**config.mk**
```make
export PLATFORM = ihp-sg13g2
export DESIGN_NAME = prng_arbiter
export DESIGN_NICKNAME = d
export VERILOG_FILES = /design/src/rtl/prng_arbiter.sv
export SDC_FILE = /design/constraint.sdc
export NUM_CORES = 1
export LEC_CHECK = 0
export ABC_AREA = 1
export BUFFER_PORTS_ARGS = -buffer_cell sg13g2_buf_2
export CORE_ASPECT_RATIO = 1.4
export CORE_UTILIZATION = 43
export DETAILED_ROUTE_END_ITERATION = 10
export GPL_ROUTABILITY_DRIVEN = 0
export PLACE_DENSITY = 0.83
export SLEW_MARGIN = 0
export SYNTH_ARGS = -nofsm -noshare
export SYNTH_HDL_FRONTEND = slang
export SYNTH_SLANG_ARGS = --single-unit
```
**constraint.sdc**
```tcl
create_clock -name clk -period 1.33 [get_ports clk]
set_clock_uncertainty 0.1 [all_clocks]
set_input_delay 0.399 -clock clk [delete_from_list [all_inputs] [get_ports clk]]
set_output_delay 0.399 -clock clk [all_outputs]
set_load 0.01 [all_outputs]
```
**src/rtl/prng_arbiter.sv**
```systemverilog
// prng_arbiter: round-robin sharing of one xor_prng among NUM_REQ requesters.
// The granted requester receives BURST_LEN random words over valid/ready.
// The PRNG is enabled only on accepted beats, so each word is delivered once.
// Optional macro PRNG_ARB_STATS_EN adds a saturating accepted-beat counter.
module prng_arbiter #(
  parameter int NUM_REQ   = 4,
  parameter int RAND_W    = 12,
  parameter int BURST_LEN = 2
) (
  input  logic               clk,
  input  logic               rst_n,
  input  logic [NUM_REQ-1:0] req,
  input  logic [NUM_REQ-1:0] rand_ready,
  output logic [NUM_REQ-1:0] grant,
  output logic [NUM_REQ-1:0] rand_valid,
  output logic [RAND_W-1:0]  rand_data,
  output logic [NUM_REQ-1:0] done,
  output logic               prng_enable,
  input  logic [RAND_W-1:0]  prng_rand,
  output logic [31:0]        stat_beats
);

  localparam int               PTR_W     = $clog2(NUM_REQ);
  localparam logic [7:0]       LAST_BEAT = 8'(BURST_LEN - 1);
  localparam logic [PTR_W-1:0] PTR_RST   = PTR_W'(NUM_REQ - 1);
  localparam logic [PTR_W:0]   NREQ_EXT  = (PTR_W+1)'(NUM_REQ);

  typedef enum logic {S_IDLE, S_BURST} state_t;

  state_t             r_state, w_state_nxt;
  logic [NUM_REQ-1:0] r_grant, w_grant_nxt;
  logic [NUM_REQ-1:0] r_done, w_done_nxt;
  logic [PTR_W-1:0]   r_ptr, w_ptr_nxt;
  logic [7:0]         r_cnt, w_cnt_nxt;

  logic [NUM_REQ-1:0] w_elig;
  logic [NUM_REQ-1:0] w_hold;
  logic               w_active;
  logic               w_beat;
  logic               w_found;
  logic [PTR_W-1:0]   w_winner;
  logic [PTR_W:0]     w_idx;

  // A requester being told it is done this cycle must not be re-granted at once.
  assign w_elig   = req & ~r_done;
  // Winner still requesting; a withdrawn request blocks the beat and the PRNG.
  assign w_hold   = r_grant & req;
  assign w_active = |w_hold;
  assign w_beat   = (r_state == S_BURST) && (|(w_hold & rand_ready));

  assign grant       = r_grant;
  assign rand_valid  = r_grant;
  assign done        = r_done;
  assign rand_data   = prng_rand;
  assign prng_enable = w_beat;

  // Round-robin search: first eligible requester after the last winner, with wrap.
  always_comb begin
    w_found  = 1'b0;
    w_winner = r_ptr;
    w_idx    = '0;
    for (int k = 1; k <= NUM_REQ; k++) begin
      w_idx = {1'b0, r_ptr} + (PTR_W+1)'(k);
      if (w_idx >= NREQ_EXT) w_idx = w_idx - NREQ_EXT;
      if (!w_found && w_elig[w_idx[PTR_W-1:0]]) begin
        w_found  = 1'b1;
        w_winner = w_idx[PTR_W-1:0];
      end
    end
  end

  // Next-state logic: grant in IDLE, count beats / handle withdrawal in BURST.
  always_comb begin
    w_state_nxt = r_state;
    w_grant_nxt = r_grant;
    w_ptr_nxt   = r_ptr;
    w_cnt_nxt   = r_cnt;
    w_done_nxt  = '0;
    case (r_state)
      S_IDLE: begin
        if (w_found) begin
          w_state_nxt           = S_BURST;
          w_grant_nxt           = '0;
          w_grant_nxt[w_winner] = 1'b1;
          w_ptr_nxt             = w_winner;
          w_cnt_nxt             = '0;
        end
      end
      S_BURST: begin
        if (!w_active) begin
          w_state_nxt = S_IDLE;
          w_grant_nxt = '0;
        end else if (w_beat) begin
          if (r_cnt == LAST_BEAT) begin
            w_state_nxt = S_IDLE;
            w_grant_nxt = '0;
            w_done_nxt  = r_grant;
          end else begin
            w_cnt_nxt = r_cnt + 8'd1;
          end
        end
      end
      default: begin
        w_state_nxt = S_IDLE;
        w_grant_nxt = '0;
      end
    endcase
  end

  // State register; reset discards any burst in flight without a done pulse.
  always_ff @(posedge clk or negedge rst_n) begin
    if (!rst_n) begin
      r_state <= S_IDLE;
      r_grant <= '0;
      r_done  <= '0;
      r_ptr   <= PTR_RST;
      r_cnt   <= '0;
    end else begin
      r_state <= w_state_nxt;
      r_grant <= w_grant_nxt;
      r_done  <= w_done_nxt;
      r_ptr   <= w_ptr_nxt;
      r_cnt   <= w_cnt_nxt;
    end
  end

`ifdef PRNG_ARB_STATS_EN
  logic [31:0] r_stat;

  // Saturating count of accepted beats, cleared only by reset.
  always_ff @(posedge clk or negedge rst_n) begin
    if (!rst_n) begin
      r_stat <= '0;
    end else if (w_beat && (r_stat != 32'hFFFF_FFFF)) begin
      r_stat <= r_stat + 32'd1;
    end
  end

  assign stat_beats = r_stat;
`else
  assign stat_beats = 32'd0;
`endif

endmodule

```
==> reports/qor.yml, run 1 <==
pin_count: 79
yosysTopAreaCell: "dfrbpq_1"
slew_violations: 0
synth_ff_type: "dfrbpq_1"
grt_overflow_total: 0
tapCellCount: 0
violations: "negative setup slack"
seqCellArea_um2: 934
grt_pass1_wl_mm: 8.78
clkPwrFrac_pct: 10.2
crit_fanout: 8
cap_violations: 0
cts_tree: "built"
max_freq_mhz: 736
ys_seq_area_share_pct: 37.2
combPwrFrac_pct: 52.3
drtAntennaViolNets: 0
via_per_inst: 5.27
cts_buffer_depth: 2
wl_per_cell_um: 22.5
fin_crit_ps: 1360
netlist.area_leader.share_pct: 37.2
place_hpwl_mm: 4.29
synth.distinct_cells: 23
antenna_found_initial: 0
diodes: 0
crit_path_end_kind: "flip-flop"
cts_buffers: 5
drc_errors: 0
syn_to_final_growth_pct: 28.5
die_area_um2: 12500
worst-endpoint-required_ps: 1290
switching_share_pct: 38.2
fin_total_pwr_mw: 2.62
p_leak_nw: 167
initial_core_util_pct: 45.0
finish.utilization_pct: 57.9
htree_levels: 2
setup_viol: 10
synth.area.top_cells: "dfrbpq_1, buf_1, nand2_1"
grt_max_degree: 9
timing.hold.ws_ps: 212
dp.cells: 246
worst_pin_slew_ps: 208
num_rows: 23
pre_cts_slack_ps: -172
wl_mm: 5.98
clkSlewWorstSetupHoldPaths_ps: 40
yosysMostFrequentCell: "buf_1"
layout.cells.non_filler: 266
setup_ws_ps: -28.9
relSlewSlack_pct: 91.7
critical_path.startpoint_type: "input pin"
intPower_mw: 1.62
core-area_um2: 5550
p_seq_share_pct: 37.5
min_period_over_period_pct: 102
cts_root_buf: "buf_4"
fillCellCount: 302
ys_ff_latch: 19
drv_fanout: 0
netlist_top_cells_count: "buf_1, nand2_1, dfrbpq_1, inv_1, nand3_1"
rsz0062_at_grt: "true"
grt_pass1_vias: 1340
hold_viol: 0
syn-cell-area_um2: 2500
avgSynthCellArea_um2: 12.0
io_buffers: 22
firstDrtPassIters: 4
grt_use_total_pct: 6.60
drt_iter0_drc: 124
multi_input_area_um2: 1120
hold_path_class: "reg -> reg"
nets: 289
die_w_um: 99.4
ir_drop_uv: 5760
vias: 1403
die_h_um: 125
powerDensity_nw_per_um2: 815
synth_cells: 209
drive_above_1_share_pct: 27.8
crit_type: "in -> reg"
run_status: "complete, but fails checks"
power_switching_mw: 1.00
synth_warnings: 1
clock-sinks: 19
crit_arrival_ps: 1320
clkLatencyLatePin_ps: 190
layout make-up:
cell class / count / share of cell area (%)
timing repair buffer: 70 / 21.7
sequential: 19 / 29.1
inverter: 21 / 4.69
tie: 32 / 7.23
multi-input combinational: 118 / 34.9
clock buffer: 5 / 2.26
clock inverter: 1 / 0.169
routing by layer:
metal   vias to the layer above  wire length [µm]  global-route usage (%)  share of wire [%]
Metal1                      714                 -                       -                  -
Metal2                      601              3360                    18.7                 56
Metal3                       88              2020                    8.52                 34
Metal4                        0               604                   0.192                 10
Metal5                        -                 0                       0                  0
power groups by stage:
stage | registers (mW) | clock network [mW] | logic, mW
finish | 0.981 | 0.268 | 1.37
global route | 0.991 | 0.301 | 1.52
CTS | 0.975 | 0.271 | 1.18
detailed placement | 0.982 | 0 | 1.12
global placement | 0.979 | 0 | 1.10
floorplan | 0.992 | 0 | 0.809
cells in the final DEF (no fill, tap or decap), drive strengths merged:
master	count
tielo	32
nand4	3
inv	22
a21oi	6
nor4	1
nor2b	6
nand2	48
nor2	11
o21ai	15
a22oi	2
dfrbpq	19
nand2b	3
nor3	2
nand3	16
nand3b	1
xnor2	4
buf	75
flip-flops by register name, summed over array words and instances, names as in the netlist:
name / flops
r_cnt: 8
done: 4
grant: 4
r_ptr: 2
r_state: 1
kinds of logic after synthesis:
group,synth area share [%]
simple gates,30.3
xor+xnor,2.32
other cells,0.290
flops,37.2
compound gates,8.92
buf+inv,20.9
path summary, 6_finish.rpt:
path	startpoint	end	slack (ps)	depth (start not counted)
setup / recovery	req[1]	r_cnt[7]$_DFFE_PN0P_	-30	10
max in group asynchronous	rst_n	grant[1]$_DFFE_PN0P_	530	2
setup reg to reg	r_ptr[0]$_DFFE_PN1P_	r_cnt[7]$_DFFE_PN0P_	-30	10
hold / removal	grant[1]$_DFFE_PN0P_	done[1]$_DFF_PN0_	210	1
hold reg to reg	grant[1]$_DFFE_PN0P_	done[1]$_DFF_PN0_	210	1
min in group asynchronous	rst_n	grant[2]$_DFFE_PN0P_	350	1
worst max-delay path, cell delays in order:
cell and delay (ps):
buf_8 60, nand2_1 60, nand2_1 90, nand3_1 100
nand2_2 80, a21oi_2 140, a21oi_2 100, nor2_2 170
nand2_1 90, o21ai_1 40
per-stage QoR:
step	setup TNS, ps	area (µm²)
floorplan	0	2730
global placement	-1930	2790
detailed placement	-2270	2790
CTS	-27.2	3030
global route	-1670	3210
finish	-212	3210
what timing repair did:
item,CTS,global route
endpoints found under the setup margin,2,20
pin swaps,3,21
setup buffers,6,9
hold buffers,0,0
gates resized for setup,15,27
No activity file was read; power rests on OpenSTA's default activity.
==> inputs of run 2 (changes only) <==
--- a/config.mk
+++ b/config.mk
@@ -8,7 +8,7 @@
 export ABC_AREA = 1
 export BUFFER_PORTS_ARGS = -buffer_cell sg13g2_buf_2
 export CORE_ASPECT_RATIO = 1.4
-export CORE_UTILIZATION = 43
+export CORE_UTILIZATION = 45
 export DETAILED_ROUTE_END_ITERATION = 10
 export GPL_ROUTABILITY_DRIVEN = 0
 export PLACE_DENSITY = 0.83
==> constraint.sdc (replaced) <==
create_clock -name clk -period 1.5 [get_ports clk]
set_clock_uncertainty 0.1 [all_clocks]
set_input_delay 0.45 -clock clk [delete_from_list [all_inputs] [get_ports clk]]
set_output_delay 0.45 -clock clk [all_outputs]
set_load 0.01 [all_outputs]
==> run 2 against run 1 <==
Effect of this change: the flow now finishes without violations; critical path depth fell by 4; first-iteration DRC count fell by 21%; utilization fell by 1.9 points; sequential share of layout area rose by 3.0 points; combinational power fell by 33%; critical path type is now in -> out; highest routed layer unchanged.
==> reports/qor.yml, run 2 (same netlist as run 1, synthesis figures left out) <==
wl_per_cell_um: 20.6  # was 22.5 µm
critical_path.startpoint_type: "input pin"  # unchanged
p_leak_nw: 153  # was 167 nW
grt_pass1_vias: 1224  # was 1340
grt_use_total_pct: 5.88  # was 6.60%
antenna_found_initial: 0  # unchanged
final_common_cell: "nand2_1"  # was buf_1
cts_buffer_depth: 2  # unchanged
clkLatencyLatePin_ps: 190  # about the same
cts_tree: "built"  # unchanged
largest_reg_flops: 8  # unchanged
r2r-end: "r_cnt[7]$_DFFE_PN0P_"  # unchanged
final_cell_mix: "nand2_1, tielo, buf_1, inv_1, buf_2"  # was buf_1, tielo, nand2_1, buf_2, nand2_2
min_period_over_period_pct: 97.4
firstDrtPassIters: 4  # unchanged
worst_pin_slew_ps: 182  # was 208 ps
slew_violations: 0  # unchanged
nets: 271  # was 289
fillCellCount: 317  # was 302
vias: 1314  # was 1403
max_freq_mhz: 685
io_buffers: 22  # unchanged
grt_overflow_total: 0  # unchanged
hp-start: "r_cnt[5]$_DFFE_PN0P_"  # was grant[1]$_DFFE_PN0P_
grt_max_degree: 9  # unchanged
place_hpwl_mm: 4.05  # was 4.29 mm
r2r_slack_ps: 160  # was -30 ps
timing.rr.start: "r_ptr[0]$_DFFE_PN1P_"  # unchanged
run_status: "finished clean"  # was complete, but fails checks
ir_drop_uv: 6950  # was 5760 µV
crit_arrival_ps: 910  # was 1320 ps
num_rows: 22  # was 23
crit_type: "in -> out"  # was in -> reg
rsz0062_at_grt: "true"  # unchanged
drtAntennaViolNets: 0  # unchanged
reg2reg_depth: 9  # was 10
powerDensity_nw_per_um2: 712  # was 815 nW/µm²
core-area_um2: 5190  # was 5550 µm²
worstHoldEndpoint: "r_cnt[5]$_DFFE_PN0P_"  # was done[1]$_DFF_PN0_
finish.utilization_pct: 56.0  # was 57.9%
whs_path_depth: 2  # was 1
cts_buffers: 5  # unchanged
top_register: "r_cnt"  # unchanged
fin_crit_ps: 1460
die_area_um2: 12100  # was 12500 µm²
clkSlewWorstSetupHoldPaths_ps: 40  # about the same
drv_fanout: 0  # unchanged
syn_to_final_growth_pct: 16.2  # was 28.5%
drt_iter0_drc: 98  # was 124
hold_viol: 0  # unchanged
hold_path_class: "reg -> reg"  # unchanged
crit_path_end_kind: "output pin"  # was flip-flop
crit_fanout: 3  # was 8
cap_violations: 0  # unchanged
initial_core_util_pct: 48.2  # was 45.0%
seqCellArea_um2: 933  # was 934 µm²
worst-endpoint-required_ps: 950  # was 1290 ps
diodes: 0  # unchanged
multi_input_area_um2: 1060  # was 1120 µm²
setup_viol: 0  # was 10
drive_above_1_share_pct: 18.1  # was 27.8%
die_h_um: 123  # was 125 µm
relSlewSlack_pct: 92.7  # was 91.7%
tapCellCount: 0  # unchanged
pre_cts_slack_ps: -75.6  # was -172 ps
holdBufCountCts: 0  # unchanged
cts_root_buf: "buf_4"  # unchanged
htree_levels: 2  # unchanged
grt_pass1_wl_mm: 7.68  # was 8.78 mm
setup_ws_ps: 39.7  # was -28.9 ps
pin_count: 79  # unchanged
clock-sinks: 19  # unchanged
die_w_um: 98.0  # was 99.4 µm
wl_mm: 5.12  # was 5.98 mm
via_per_inst: 5.30  # was 5.27
drc_errors: 0  # unchanged
==> run 2: cell types whose count changed in the layout (fill, tap and decap cells not counted), sizes merged <==
cell | before | now
buf | 75 | 57
==> run 2: final cells by class <==
| cell class | instances | share of cell area (%) |
|---|---|---|
| Tie cell | 32 | 8.00 |
| Timing Repair Buffer | 52 | 16.6 |
| Multi-Input combinational cell | 118 | 36.4 |
| Clock buffer | 5 | 2.50 |
| Inverter | 21 | 4.25 |
| Clock inverter | 1 | 0.187 |
| Sequential cell | 19 | 32.1 |
==> run 2: stage by stage <==
stage	cell area (µm²)	TNS [ps]	cells	hold WS, ps	total power, mW
floorplan	2730	0	240	178	1.60
global placement	2660	-268	231	195	1.77
detailed placement	2660	-518	231	196	1.78
CTS	2750	0	237	207	2.02
global route	2900	-18.6	248	236	2.24
finish	2900	0	248	203	2.07
==> run 2: metal layers <==
layer   vias up  track usage, %  wire [µm]  share of wire, %
Metal3       50            7.90       1890                37
Metal1      678               -          -                 -
Metal4        0           0.394        305               6.0
Metal5        -               0          0                 0
Metal2      586            16.2       2920                57
==> run 2: how the worst max path moves through the flow <==
| stage | start | to | slack (ps) | cells past startpoint |
|---|---|---|---|---|
| finish | req[1] | prng_enable | 40 | 6 |
| global route | req[1] | prng_enable | -10 | 6 |
| CTS | req[3] | prng_enable | 8 | 6 |
| detailed placement | req[2] | r_cnt[7]$_DFFE_PN0P_ | -80 | 9 |
| global placement | req[2] | grant[1]$_DFFE_PN0P_ | -50 | 10 |
| floorplan | req[0] | r_cnt[7]$_DFFE_PN0P_ | 140 | 9 |
==> run 2: power breakdown <==
group	total, mW	switching (mW)	internal (mW)
Combinational	0.919	0.558	0.361
Sequential	0.912	0.0863	0.826
Clock	0.237	0.113	0.124
Total	2.07	0.757	1.31
==> run 2: what timing repair did <==
item                       in CTS  in global routing
setup endpoints to repair       1                 14
setup buffers                   0                 11
gates cloned                    0                  0
pin swaps                       0                  5
resized for setup               1                  9
==> run 2: worst max-delay path: stages <==
cell and delay, ps:
buf_16 60, nand2_2 40, inv_2 30, a22oi_1 130
a21oi_2 110, buf_2 100
